File: config.mk
export PLATFORM = asap7
export DESIGN_NAME = seg_scan_decoder
export DESIGN_NICKNAME = d
export VERILOG_FILES = /design/src/rtl/seg_scan_decoder.sv
export SDC_FILE = /design/constraint.sdc
export NUM_CORES = 1
export LEC_CHECK = 0
export ABC_AREA = 1
export BUFFER_PORTS_ARGS = -buffer_cell BUFx2_ASAP7_75t_R
export CORE_MARGIN = 2.5
export CORE_UTILIZATION = 40
export CORNER = TC
export CTS_BUF_LIST = BUFx4_ASAP7_75t_R BUFx8_ASAP7_75t_R BUFx16f_ASAP7_75t_R
export DETAILED_ROUTE_END_ITERATION = 8
export GPL_ROUTABILITY_DRIVEN = 1
export PLACE_DENSITY = 0.7
export SLEW_MARGIN = 20
export SYNTH_ARGS = -nofsm -noshare
export SYNTH_HDL_FRONTEND = slang
export SYNTH_SLANG_ARGS = --single-unit
File: constraint.sdc
# times in ps, capacitances in fF
create_clock -name clk -period 470 [get_ports clk]
set_clock_uncertainty 15 [all_clocks]
set_input_delay 94 -clock clk [delete_from_list [all_inputs] [get_ports clk]]
set_output_delay 94 -clock clk [all_outputs]
set_load 5 [all_outputs]
File: src/rtl/seg_scan_decoder.sv
// seg_scan_decoder
//   Recovers a 4-digit hex value from a multiplexed, active-low 7-segment
//   display.
//
//   Operation:
//     - The segment and anode lines are sampled through 2-flop synchronizers.
//     - A digit is accepted once its {an_L, seg_L} sample has been stable for
//       STABLE_CYCLES cycles.
//     - A frame is assembled once every position has been seen.
//
// Ports
//   clk      : single clock, all state on the rising edge
//   rst_n    : asynchronous active-low reset
//   seg_L    : active-low segments, seg_L[6]=a .. seg_L[0]=g (asynchronous)
//   an_L     : active-low digit enables, an_L[k] low selects position k
//              (asynchronous)
//   value    : last completed frame, nibble k = digit at position k
//   valid    : one-cycle pulse when value is updated
//   err      : frame contained an undecodable digit; updated with valid
//   timeout  : one-cycle pulse when a partial frame is abandoned
//
// Handshake: valid and timeout are single-cycle, mutually exclusive
// strobes with no backpressure.
//   - value and err are stable from the cycle valid is high until the next
//     valid.
//   - A consumer samples them on the valid cycle.
module seg_scan_decoder #(
  parameter int STABLE_CYCLES  = 4,
  parameter int TIMEOUT_CYCLES = 65535
) (
  input  logic        clk,
  input  logic        rst_n,
  input  logic [6:0]  seg_L,
  input  logic [3:0]  an_L,
  output logic [15:0] value,
  output logic        valid,
  output logic        err,
  output logic        timeout
);

  localparam logic ST_IDLE    = 1'b0;
  localparam logic ST_COLLECT = 1'b1;

  localparam logic [7:0]  STABLE_M1  = 8'(STABLE_CYCLES - 1);
  localparam logic [19:0] TIMEOUT_M1 = 20'(TIMEOUT_CYCLES - 1);

  // Synchronizers reset to all ones.
  // An all-ones an_L is an illegal sample, so nothing coming out of reset
  // can count toward an accept.
  logic [6:0]  seg_s1_q, seg_s2_q;
  logic [3:0]  an_s1_q, an_s2_q;

  logic [10:0] prev_q;
  logic [7:0]  cnt_q, cnt_d;
  logic        state_q, state_d;
  logic [3:0]  seen_q, seen_d;
  logic [15:0] shadow_q, shadow_d;
  logic        ferr_q, ferr_d;
  logic [19:0] tmo_q, tmo_d;
  logic [15:0] value_q, value_d;
  logic        err_q, err_d;
  logic        valid_q, valid_d;
  logic        timeout_q, timeout_d;

  logic [10:0] sample;
  logic        legal;
  logic [1:0]  pos;
  logic [3:0]  pos_bit;
  logic        same;
  logic        accept;
  logic [4:0]  dec;

  // Returns {undecodable, nibble}; unknown patterns decode as nibble 0.
  function automatic logic [4:0] decode(input logic [6:0] s);
    logic [4:0] r;
    case (s)
      7'h01:   r = 5'h00;
      7'h4F:   r = 5'h01;
      7'h12:   r = 5'h02;
      7'h06:   r = 5'h03;
      7'h4C:   r = 5'h04;
      7'h24:   r = 5'h05;
      7'h20:   r = 5'h06;
      7'h0F:   r = 5'h07;
      7'h00:   r = 5'h08;
      7'h04:   r = 5'h09;
      7'h08:   r = 5'h0A;
      7'h60:   r = 5'h0B;
      7'h31:   r = 5'h0C;
      7'h42:   r = 5'h0D;
      7'h30:   r = 5'h0E;
      7'h38:   r = 5'h0F;
      default: r = 5'h10;
    endcase
    return r;
  endfunction

  always_ff @(posedge clk or negedge rst_n) begin
    if (!rst_n) begin
      seg_s1_q <= '1;
      seg_s2_q <= '1;
      an_s1_q  <= '1;
      an_s2_q  <= '1;
    end else begin
      seg_s1_q <= seg_L;
      seg_s2_q <= seg_s1_q;
      an_s1_q  <= an_L;
      an_s2_q  <= an_s1_q;
    end
  end

  assign sample = {an_s2_q, seg_s2_q};

  // Exactly one anode low is a legal sample; this also yields its position.
  always_comb begin
    legal = 1'b1;
    pos   = 2'd0;
    case (an_s2_q)
      4'b1110: pos = 2'd0;
      4'b1101: pos = 2'd1;
      4'b1011: pos = 2'd2;
      4'b0111: pos = 2'd3;
      default: legal = 1'b0;
    endcase
  end

  assign pos_bit = 4'b0001 << pos;
  assign same    = (sample == prev_q);
  assign dec     = decode(seg_s2_q);

  // The count only equals STABLE_CYCLES-1 once per stable run, and it is
  // saturating.
  // So testing the pre-increment value yields a single accept per run.
  assign accept = legal && same && (cnt_q == STABLE_M1);

  always_comb begin
    cnt_d = cnt_q;
    if (!legal) begin
      cnt_d = 8'd0;
    end else if (!same) begin
      cnt_d = 8'd1;
    end else if (cnt_q != 8'hFF) begin
      cnt_d = cnt_q + 8'd1;
    end
  end

  // Frame assembly.
  // Priority order is: completion, then accept, then timeout.
  //   - Completion first keeps valid and timeout exclusive.
  //   - Accept before timeout lets a late digit rescue the frame.
  always_comb begin
    state_d   = state_q;
    seen_d    = seen_q;
    shadow_d  = shadow_q;
    ferr_d    = ferr_q;
    tmo_d     = tmo_q;
    value_d   = value_q;
    err_d     = err_q;
    valid_d   = 1'b0;
    timeout_d = 1'b0;
    if (seen_q == 4'hF) begin
      value_d = shadow_q;
      err_d   = ferr_q;
      valid_d = 1'b1;
      seen_d  = 4'h0;
      ferr_d  = 1'b0;
      tmo_d   = 20'd0;
      state_d = ST_IDLE;
    end else if (accept) begin
      tmo_d   = 20'd0;
      state_d = ST_COLLECT;
      for (int k = 0; k < 4; k++) begin
        if (pos == 2'(k)) shadow_d[k*4 +: 4] = dec[3:0];
      end
      if ((seen_q & pos_bit) != 4'h0) begin
        // Duplicate position: the current digit starts a fresh frame.
        seen_d = pos_bit;
        ferr_d = dec[4];
      end else begin
        seen_d = seen_q | pos_bit;
        ferr_d = ferr_q | dec[4];
      end
    end else if (state_q == ST_COLLECT) begin
      if (tmo_q == TIMEOUT_M1) begin
        timeout_d = 1'b1;
        seen_d    = 4'h0;
        ferr_d    = 1'b0;
        tmo_d     = 20'd0;
        state_d   = ST_IDLE;
      end else begin
        tmo_d = tmo_q + 20'd1;
      end
    end
  end

  always_ff @(posedge clk or negedge rst_n) begin
    if (!rst_n) begin
      prev_q    <= '1;
      cnt_q     <= 8'd0;
      state_q   <= ST_IDLE;
      seen_q    <= 4'h0;
      shadow_q  <= 16'h0;
      ferr_q    <= 1'b0;
      tmo_q     <= 20'd0;
      value_q   <= 16'h0;
      err_q     <= 1'b0;
      valid_q   <= 1'b0;
      timeout_q <= 1'b0;
    end else begin
      prev_q    <= sample;
      cnt_q     <= cnt_d;
      state_q   <= state_d;
      seen_q    <= seen_d;
      shadow_q  <= shadow_d;
      ferr_q    <= ferr_d;
      tmo_q     <= tmo_d;
      value_q   <= value_d;
      err_q     <= err_d;
      valid_q   <= valid_d;
      timeout_q <= timeout_d;
    end
  end

  assign value   = value_q;
  assign valid   = valid_q;
  assign err     = err_q;
  assign timeout = timeout_q;

endmodule

File: asap7_excerpts/config.mk
# Some lines of asap7/config.mk
# The design's config.mk overrides what is set with ?=.
export DONT_USE_CELLS          = *x1p*_ASAP7* *xp*_ASAP7*
export DONT_USE_CELLS          += SDF* ICG*
export PLACE_DENSITY ?= 0.60
export MIN_ROUTING_LAYER       ?= M2
export MIN_CLK_ROUTING_LAYER   ?= M4
export MAX_ROUTING_LAYER       ?= M7
File: asap7_excerpts/tech.lef
# Some lines of asap7/lef/asap7_tech_1x_201209.lef
LAYER M2
  TYPE ROUTING ;
  DIRECTION HORIZONTAL ;
  WIDTH 0.018 ;
  PITCH 0.045 0.036 ;
END M2
LAYER M3
  TYPE ROUTING ;
  DIRECTION VERTICAL ;
  PITCH 0.036 ;
  WIDTH 0.018 ;
END M3
LAYER M4
  TYPE ROUTING ;
  DIRECTION HORIZONTAL ;
  PITCH 0.048 ;
  WIDTH 0.024 ;
END M4
LAYER M5
  TYPE ROUTING ;
  DIRECTION VERTICAL ;
  PITCH 0.048 ;
  WIDTH 0.024 ;
END M5
LAYER M6
  TYPE ROUTING ;
  DIRECTION HORIZONTAL ;
  PITCH 0.064 ;
  WIDTH 0.032 ;
END M6
LAYER M7
  TYPE ROUTING ;
  DIRECTION VERTICAL ;
  PITCH 0.064 ;
  WIDTH 0.032 ;
  TYPE ROUTING ;
  DIRECTION VERTICAL ;
END M7
# Some lines of asap7/lef/asap7sc7p5t_28_R_1x_220121a.lef
SITE asap7sc7p5t
  CLASS CORE ;
  SIZE 0.054 BY 0.270 ;
END asap7sc7p5t
File: asap7_excerpts/setRC.tcl
# Some lines of asap7/setRC.tcl
# Resistance in kohm and capacitance in fF, per um of wire. Final timing uses extracted values instead.
set_layer_rc -layer M2 -resistance 4.62311E-02 -capacitance 1.84542E-01
set_layer_rc -layer M3 -resistance 3.63251E-02 -capacitance 1.53955E-01
set_layer_rc -layer M4 -resistance 2.03083E-02 -capacitance 1.89434E-01
set_layer_rc -layer M5 -resistance 1.93005E-02 -capacitance 1.71593E-01
set_layer_rc -layer M6 -resistance 1.18619E-02 -capacitance 1.76146E-01
set_layer_rc -layer M7 -resistance 1.25311E-02 -capacitance 1.47030E-01
set_wire_rc -signal -resistance 3.23151E-02 -capacitance 1.73323E-01
set_wire_rc -clock -resistance 5.13971E-02 -capacitance 1.44549E-01
File: asap7_excerpts/cells.lib
/* Excerpt of the cell library that the flow read, with its values unchanged. It holds, for a
   selection of cell families, the type with the most instances after synthesis. Some cells of the
   worst setup path after synthesis are included. Delay tables are given for some arcs of that path.
   Units and nominal conditions, the same in each file, are given once. Everything else is left out.
   */
/* asap7/lib/NLDM/asap7sc7p5t_INVBUF_RVT_TT_nldm_220122.lib.gz */
library (asap7sc7p5t_INVBUF_RVT_TT_nldm_211120) {
  delay_model : table_lookup;
  capacitive_load_unit (1,ff);
  leakage_power_unit : "1pW";
  time_unit : "1ps";
  voltage_unit : "1V";
  nom_temperature : 25;
  nom_voltage : 0.7;
  operating_conditions (PVT_0P7V_25C) {
    process : 1;
    temperature : 25;
    voltage : 0.7;
  }
  cell (INVx1_ASAP7_75t_R) {
    area : 0.04374;
    leakage_power () {
      value : 51.1588;
    }
    pin (Y) {
      direction : output;
      function : "!A";
    }
    pin (A) {
      direction : input;
      capacitance : 0.619928;
    }
  }
}
/* asap7/lib/NLDM/asap7sc7p5t_SEQ_RVT_TT_nldm_220123.lib */
library (asap7sc7p5t_SEQ_RVT_TT_nldm_220123) {
  lu_table_template (delay_template_7x7) {
    variable_1 : input_net_transition;
    variable_2 : total_output_net_capacitance;
  }
  cell (DFFASRHQNx1_ASAP7_75t_R) {
    area : 0.37908;
    leakage_power () {
      value : 288.555;
    }
    pin (QN) {
      direction : output;
      function : "IQN";
      timing () {
        related_pin : "CLK";
        timing_sense : non_unate;
        timing_type : rising_edge;
        cell_rise (delay_template_7x7) {
          index_1 ("5, 10, 20, 40, 80, 160, 320");
          index_2 ("0.72, 1.44, 2.88, 5.76, 11.52, 23.04, 46.08");
          values ( \
            "51.286, 56.4726, 65.0016, 79.1087, 103.387, 149.391, 240.437", \
            "53.0107, 58.1956, 66.7304, 80.8384, 105.117, 151.12, 242.151", \
            "56.3661, 61.5683, 70.0939, 84.197, 108.496, 154.343, 245.679", \
            "61.9452, 67.1315, 75.668, 89.7751, 114.05, 160.054, 251.087", \
            "69.8395, 75.034, 83.5705, 97.6775, 121.97, 167.944, 259.157", \
            "80.5917, 85.7686, 94.3048, 108.414, 132.658, 178.637, 269.669", \
            "94.6007, 99.7828, 108.309, 122.414, 146.703, 192.672, 283.54" \
          );
        }
      }
    }
    pin (CLK) {
      direction : input;
      capacitance : 0.462899;
    }
    pin (D) {
      direction : input;
      capacitance : 0.561679;
    }
    pin (RESETN) {
      direction : input;
      capacitance : 0.73979;
    }
    pin (SETN) {
      direction : input;
      capacitance : 1.07945;
    }
    ff (IQN,IQNN) {
      clear : "!SETN";
      clocked_on : "CLK";
      next_state : "!D";
      preset : "!RESETN";
    }
  }
}
/* asap7/lib/NLDM/asap7sc7p5t_SIMPLE_RVT_TT_nldm_211120.lib.gz */
library (asap7sc7p5t_SIMPLE_RVT_TT_nldm_211120) {
  lu_table_template (delay_template_7x7_x1) {
    variable_1 : input_net_transition;
    variable_2 : total_output_net_capacitance;
  }
  cell (NAND2x1_ASAP7_75t_R) {
    area : 0.08748;
    leakage_power () {
      value : 91.2355;
    }
    pin (Y) {
      direction : output;
      function : "(!A) + (!B)";
    }
    pin (A) {
      direction : input;
      capacitance : 0.990183;
    }
    pin (B) {
      direction : input;
      capacitance : 0.990331;
    }
  }
  cell (NAND3x2_ASAP7_75t_R) {
    area : 0.2916;
    pin (Y) {
      direction : output;
      function : "(!A) + (!B) + (!C)";
      timing () {
        related_pin : "C";
        timing_sense : negative_unate;
        timing_type : combinational;
        cell_rise (delay_template_7x7_x1) {
          index_1 ("5, 10, 20, 40, 80, 160, 320");
          index_2 ("1.44, 2.88, 5.76, 11.52, 23.04, 46.08, 92.16");
          values ( \
            "14.5076, 17.5812, 23.5632, 35.2645, 58.4148, 104.483, 196.459", \
            "16.2446, 19.3712, 25.4416, 37.1671, 60.2632, 106.31, 198.269", \
            "19.8865, 22.8768, 28.9642, 40.6986, 63.8066, 109.8, 201.717", \
            "26.763, 30.3928, 36.5125, 48.3052, 71.2687, 117.088, 208.918", \
            "37.1253, 41.7098, 49.9262, 63.3462, 86.698, 132.53, 224.013", \
            "51.8465, 57.9466, 69.4305, 87.5269, 116.533, 163.025, 253.847", \
            "74.2988, 82.8492, 97.5726, 121.393, 161.197, 221.736, 315.559" \
          );
        }
      }
    }
    pin (A) {
      direction : input;
      capacitance : 2.64384;
    }
    pin (B) {
      direction : input;
      capacitance : 2.58437;
    }
    pin (C) {
      direction : input;
      capacitance : 2.38467;
    }
  }
  cell (NOR2x2_ASAP7_75t_R) {
    area : 0.1458;
    pin (Y) {
      direction : output;
      function : "(!A * !B)";
      timing () {
        related_pin : "B";
        timing_sense : negative_unate;
        timing_type : combinational;
        cell_fall (delay_template_7x7_x1) {
          index_1 ("5, 10, 20, 40, 80, 160, 320");
          index_2 ("1.44, 2.88, 5.76, 11.52, 23.04, 46.08, 92.16");
          values ( \
            "7.57852, 10.0167, 14.8267, 24.2517, 43.0262, 80.4816, 155.398", \
            "9.17407, 11.6296, 16.5004, 25.9813, 44.7766, 82.1907, 157.094", \
            "11.8038, 14.945, 20.0166, 29.4381, 48.2054, 85.619, 160.568", \
            "15.4181, 19.7415, 26.3428, 36.6075, 55.2911, 92.6431, 167.442", \
            "20.3562, 26.1443, 35.2838, 48.8873, 69.9344, 107.437, 181.927", \
            "27.1927, 35.0518, 47.4939, 66.1956, 94.2054, 136.107, 210.979", \
            "36.7279, 47.3142, 63.9741, 89.743, 127.333, 184.934, 269.099" \
          );
        }
      }
    }
    pin (A) {
      direction : input;
      capacitance : 1.93079;
    }
    pin (B) {
      direction : input;
      capacitance : 2.05083;
    }
  }
}
======== Use of the excerpt's cells after synthesis ========
instances and area
  cell type         number  total area (sq um)
  DFFASRHQNx1       102     38.666
  INVx1             93      4.068
  NAND2x1           68      5.949
  NOR2x2            5       0.729
  NAND3x2           4       1.166
  other types (27)  282     32.076
  all cells         554     82.654

======== Worst setup path after synthesis, arc by arc ========
Ideal clock, no wire load.
start of the path
  kind .................................... flip-flop to flip-flop
  clock arrival at the launching flip-flop .. 0.0 ps
arc by arc
  cell type    timing arc  edges         input transition (ps)  fanout  output load (fF)  arc delay (ps)
  DFFASRHQNx1  CLK -> QN   rise -> rise  0.0                    5       6.26              79.5
  INVx4        A -> Y      rise -> fall  67.3                   2       2.60              14.7
  NAND2x2      B -> Y      fall -> rise  17.3                   1       1.86              13.6
  NOR2x2       A -> Y      rise -> fall  24.3                   6       7.69              25.9
  INVx4        A -> Y      fall -> rise  33.4                   7       8.57              22.0
  NAND3x2      C -> Y      rise -> fall  26.5                   3       3.93              16.9
  NAND3x2      C -> Y      fall -> rise  24.2                   3       5.85              30.7
  NOR2x2       B -> Y      rise -> fall  40.4                   5       6.79              28.3
  NOR2x2       B -> Y      fall -> rise  31.9                   2       1.98              16.0
  NAND2x1      B -> Y      rise -> fall  19.4                   2       2.41              16.0
  BUFx6f       A -> Y      fall -> fall  21.4                   10      9.53              26.4
  OAI21x1      A2 -> Y     fall -> rise  15.7                   1       0.56              12.4
end of the path
  arrival ................................. 302.4 ps
  data required time ...................... 426.3 ps
  setup slack ............................. 123.9 ps

==> results_dict.tcl <==
set metrics [dict create \
    crit_path_cell_trace "INVx4 -> NAND2x2 -> NOR2x2 -> INVx4 -> NAND3x2 -> NAND3x2 -> NOR2x2 -> NOR2x2 -> NAND2x1 -> BUFx6f -> OAI21x1" \
    async_flop_share_pct 100.0 \
    initial_core_util_pct 41.14 \
    min_to "an_s1_q[0]" \
    yosys.area.top_type "DFFASRHQNx1" \
    dr_total_vias 4720 \
    regToRegSetupSlack_ps 67 \
    routed_wl_mm 1.231 \
    postSynthCellCount 554 \
    rows 52 \
    postCtsHoldBufs 0 \
    n_antenna_cell 0 \
    coreArea_sq_um 200.9 \
    htreeDepth 3 \
    synth_xor_area_share_pct 5.627 \
    drc_errors 0 \
    fin_nets 703 \
    min_period_over_period_pct 85.80 \
    critPathArrivalTime_ps 436 \
    final_cells 799 \
    numPortBuffers 31 \
    p_leak_nw 65.23 \
    cts_root_buf "BUFx4" \
    cap_violations 0 \
    status "complete, no violations" \
    critPathTopFamily "simple AND/OR/NAND/NOR gates" \
    postCtsSetupRepairBufs 0 \
    slew_headroom_pct 56.86 \
    hold_class "in -> reg" \
    grt_max_degree 62 \
    synth_compound_area_share_pct 11.85 \
    hold_viol 0 \
    synth_fa_ha_area_share_pct 0 \
    grt_pass1_wl_mm 2.113 \
    cpMaxStageDelayCell "DFFASRHQNx1" \
    setup_violations 0 \
    cp_common_cell "NOR2x2" \
    p_per_area_mw_per_mm2 3676 \
    synthTopCellsByArea "DFFASRHQNx1 47%, NAND2x1 7.2%, OAI21x1 7.2%" \
    end_kind "flip-flop" \
    ys.warnings.count 1 \
    vdd_drop_max_uv 1342 \
    design_area_sq_um 93.81 \
    r2r_start "an_s2_q[0]" \
    final.min_clock_period_ps 403.3 \
    clk_pin_slew_ps 29 \
    die_area_sq_um 375.4 \
    path_class "reg -> reg" \
    critPathMaxFanout 12 \
    hold_depth 1 \
    place.detailed.hpwl_microns 976.2 \
    placed_area_sq_um 91.36 \
    die_y_microns 19.37 \
    ctsResizeCount 0 \
    clk_path_buf_depth 2 \
    min_from "an_L[0]" \
    gr-usage-all-layers_pct 4.245 \
    cts_tree "built" \
    r2r-end "tmo_q[8]" \
    max_freq_ghz 2.480 \
    path_depth 11 \
    required_ps 502 \
    whs_ps 8.660 \
    syn_area_sq_um 82.65 \
    cp-startpoint "an_s2_q[0]" \
    ys_seq_area_share_pct 46.78 \
    drive_above_1_share_pct 19.71 \
    ff2ff_path_depth 11 \
    synth_cell_type_count 32 \
    n_fill_cell 984 \
    ant_nets 0 \
    first_iter_violations 86 \
    io_pins 32 \
    rsz0062_at_grt "false" \
    cts_made_buffers 9 \
    viasPerCell 5.907 \
    tightest_slew_ps 138.1 \
    wire_per_inst_microns 1.541 \
    synthSimpleGateAreaFrac_pct 28.54 \
    ys_ff_latch 102 \
    critical_path.max_stage_delay_ps 91 \
    synth_comb_area_leader "simple AND/OR/NAND/NOR gates" \
    slew_violations 0 \
    syn-mean-instance-area_sq_um 0.1492 \
    dr.pass1.iters 4 \
    die_w_microns 19.37 \
    overflow 0 \
    cp-start-kind "flip-flop" \
    cts.sinks 102 \
    grt_pass1_vias 4589 \
    gp_congestion 0.5478 \
    synth_top_area_share_pct 46.78 \
    synth_ff_type "DFFASRHQNx1" \
    area_delta_synth_final_pct 13.49 \
    dp.cells 780 \
    timing.critical_path.buf_inv 3 \
    insertion_delay_ps 66 \
    tns_ps 0 \
]
-- sequential cells by signal (all words and copies together), names as in the netlist --
name and count:
tmo_q 20, shadow_q 16, value 16, prev_q 11, cnt_q 8, seg_s1_q 7
seg_s2_q 7, an_s1_q 4, an_s2_q 4, seen_q 4, err 1, ferr_q 1
state_q 1, timeout 1, valid 1
-- report_power, final --
group	internal (mW)	total (mW)	switching, mW
clock network	0.0571	0.142	0.0846
registers	0.162	0.166	0.00453
logic	0.0128	0.0368	0.0240
total	0.232	0.345	0.113
-- cells in the final DEF (no fill, tap or decap), types with 3 or more instances in the layout --
master       instances
NAND2x2             12
AND2x2              16
OAI21x1             51
OA21x2               8
OA211x2              3
BUFx4               10
OR3x1                3
BUFx2               31
NAND3x2              4
NOR3x1               4
DFFASRHQNx1        102
TIEHIx1            102
XNOR2x2             12
NAND3x1             25
AND4x1               7
XOR2x2              17
NAND2x1             68
AO21x1              20
AOI21x1              8
INVx1               93
NOR2x1              53
NOR2x2               5
AND3x1              21
INVx3                3
-- cell families (layout without fill, tap and decap cells) --
group | after synthesis | in the layout
AOI/OAI and AO/OA | 90 | 90
other | 1 | 102
buffers and inverters | 111 | 151
xor gates and xnor gates | 29 | 29
DFF | 102 | 102
and+or+nand+nor | 221 | 221
-- stage by stage --
| step | total power, mW | utilization [%] | setup WS [ps] |
|---|---|---|---|
| after floorplan | 0.1976 | - | 123.9 |
| after global placement | 0.2062 | 45.47 | 75.68 |
| after detailed placement | 0.2068 | 45.47 | 66.75 |
| after CTS | 0.3467 | 46.34 | 67.35 |
| after global routing | 0.3574 | 46.69 | 48.30 |
| final | 0.3449 | 46.69 | 66.72 |
-- area by class of cell --
cell class / instances / area (sq um) / area share (%)
sequential: 102 / 38.67 / 41.22
multi-input combinational: 340 / 38.04 / 40.55
tie: 102 / 4.461 / 4.756
inverter: 98 / 4.447 / 4.740
timing repair buffer: 37 / 3.426 / 3.652
tap: 104 / 3.033 / 3.233
clock buffer: 12 / 1.371 / 1.461
clock inverter: 4 / 0.3645 / 0.3886
-- cell usage after synthesis, types with 4 or more instances --
library cell,number
AND2x2,16
AND3x1,21
AND4x1,7
AO21x1,20
AOI21x1,8
BUFx2,4
BUFx3,4
DFFASRHQNx1,102
INVx1,93
NAND2x1,68
NAND2x2,12
NAND3x1,25
NAND3x2,4
NOR2x1,53
NOR2x2,5
NOR3x1,4
OA21x2,8
OAI21x1,51
XNOR2x2,12
XOR2x2,17
-- worst max-delay path by stage --
stage                      to
CTS                  tmo_q[8]
global placement     tmo_q[2]
global route         tmo_q[3]
floorplan           tmo_q[14]
finish               tmo_q[8]
detailed placement   tmo_q[0]
-- routing by layer --
metal / vias to the layer above / wire length, microns / part of all wire [%] / global-route usage [%]
M1: 1887 / - / - / -
M2: 2670 / 477 / 39 / 8.930
M3: 139 / 646 / 52 / 8.931
M4: 24 / 83 / 6.7 / 1.500
M5: 0 / 25 / 2.0 / 1.260
M6: 0 / 0 / 0 / 0
M7: - / 0 / 0 / 0
No activity file was read; power rests on OpenSTA's default activity.
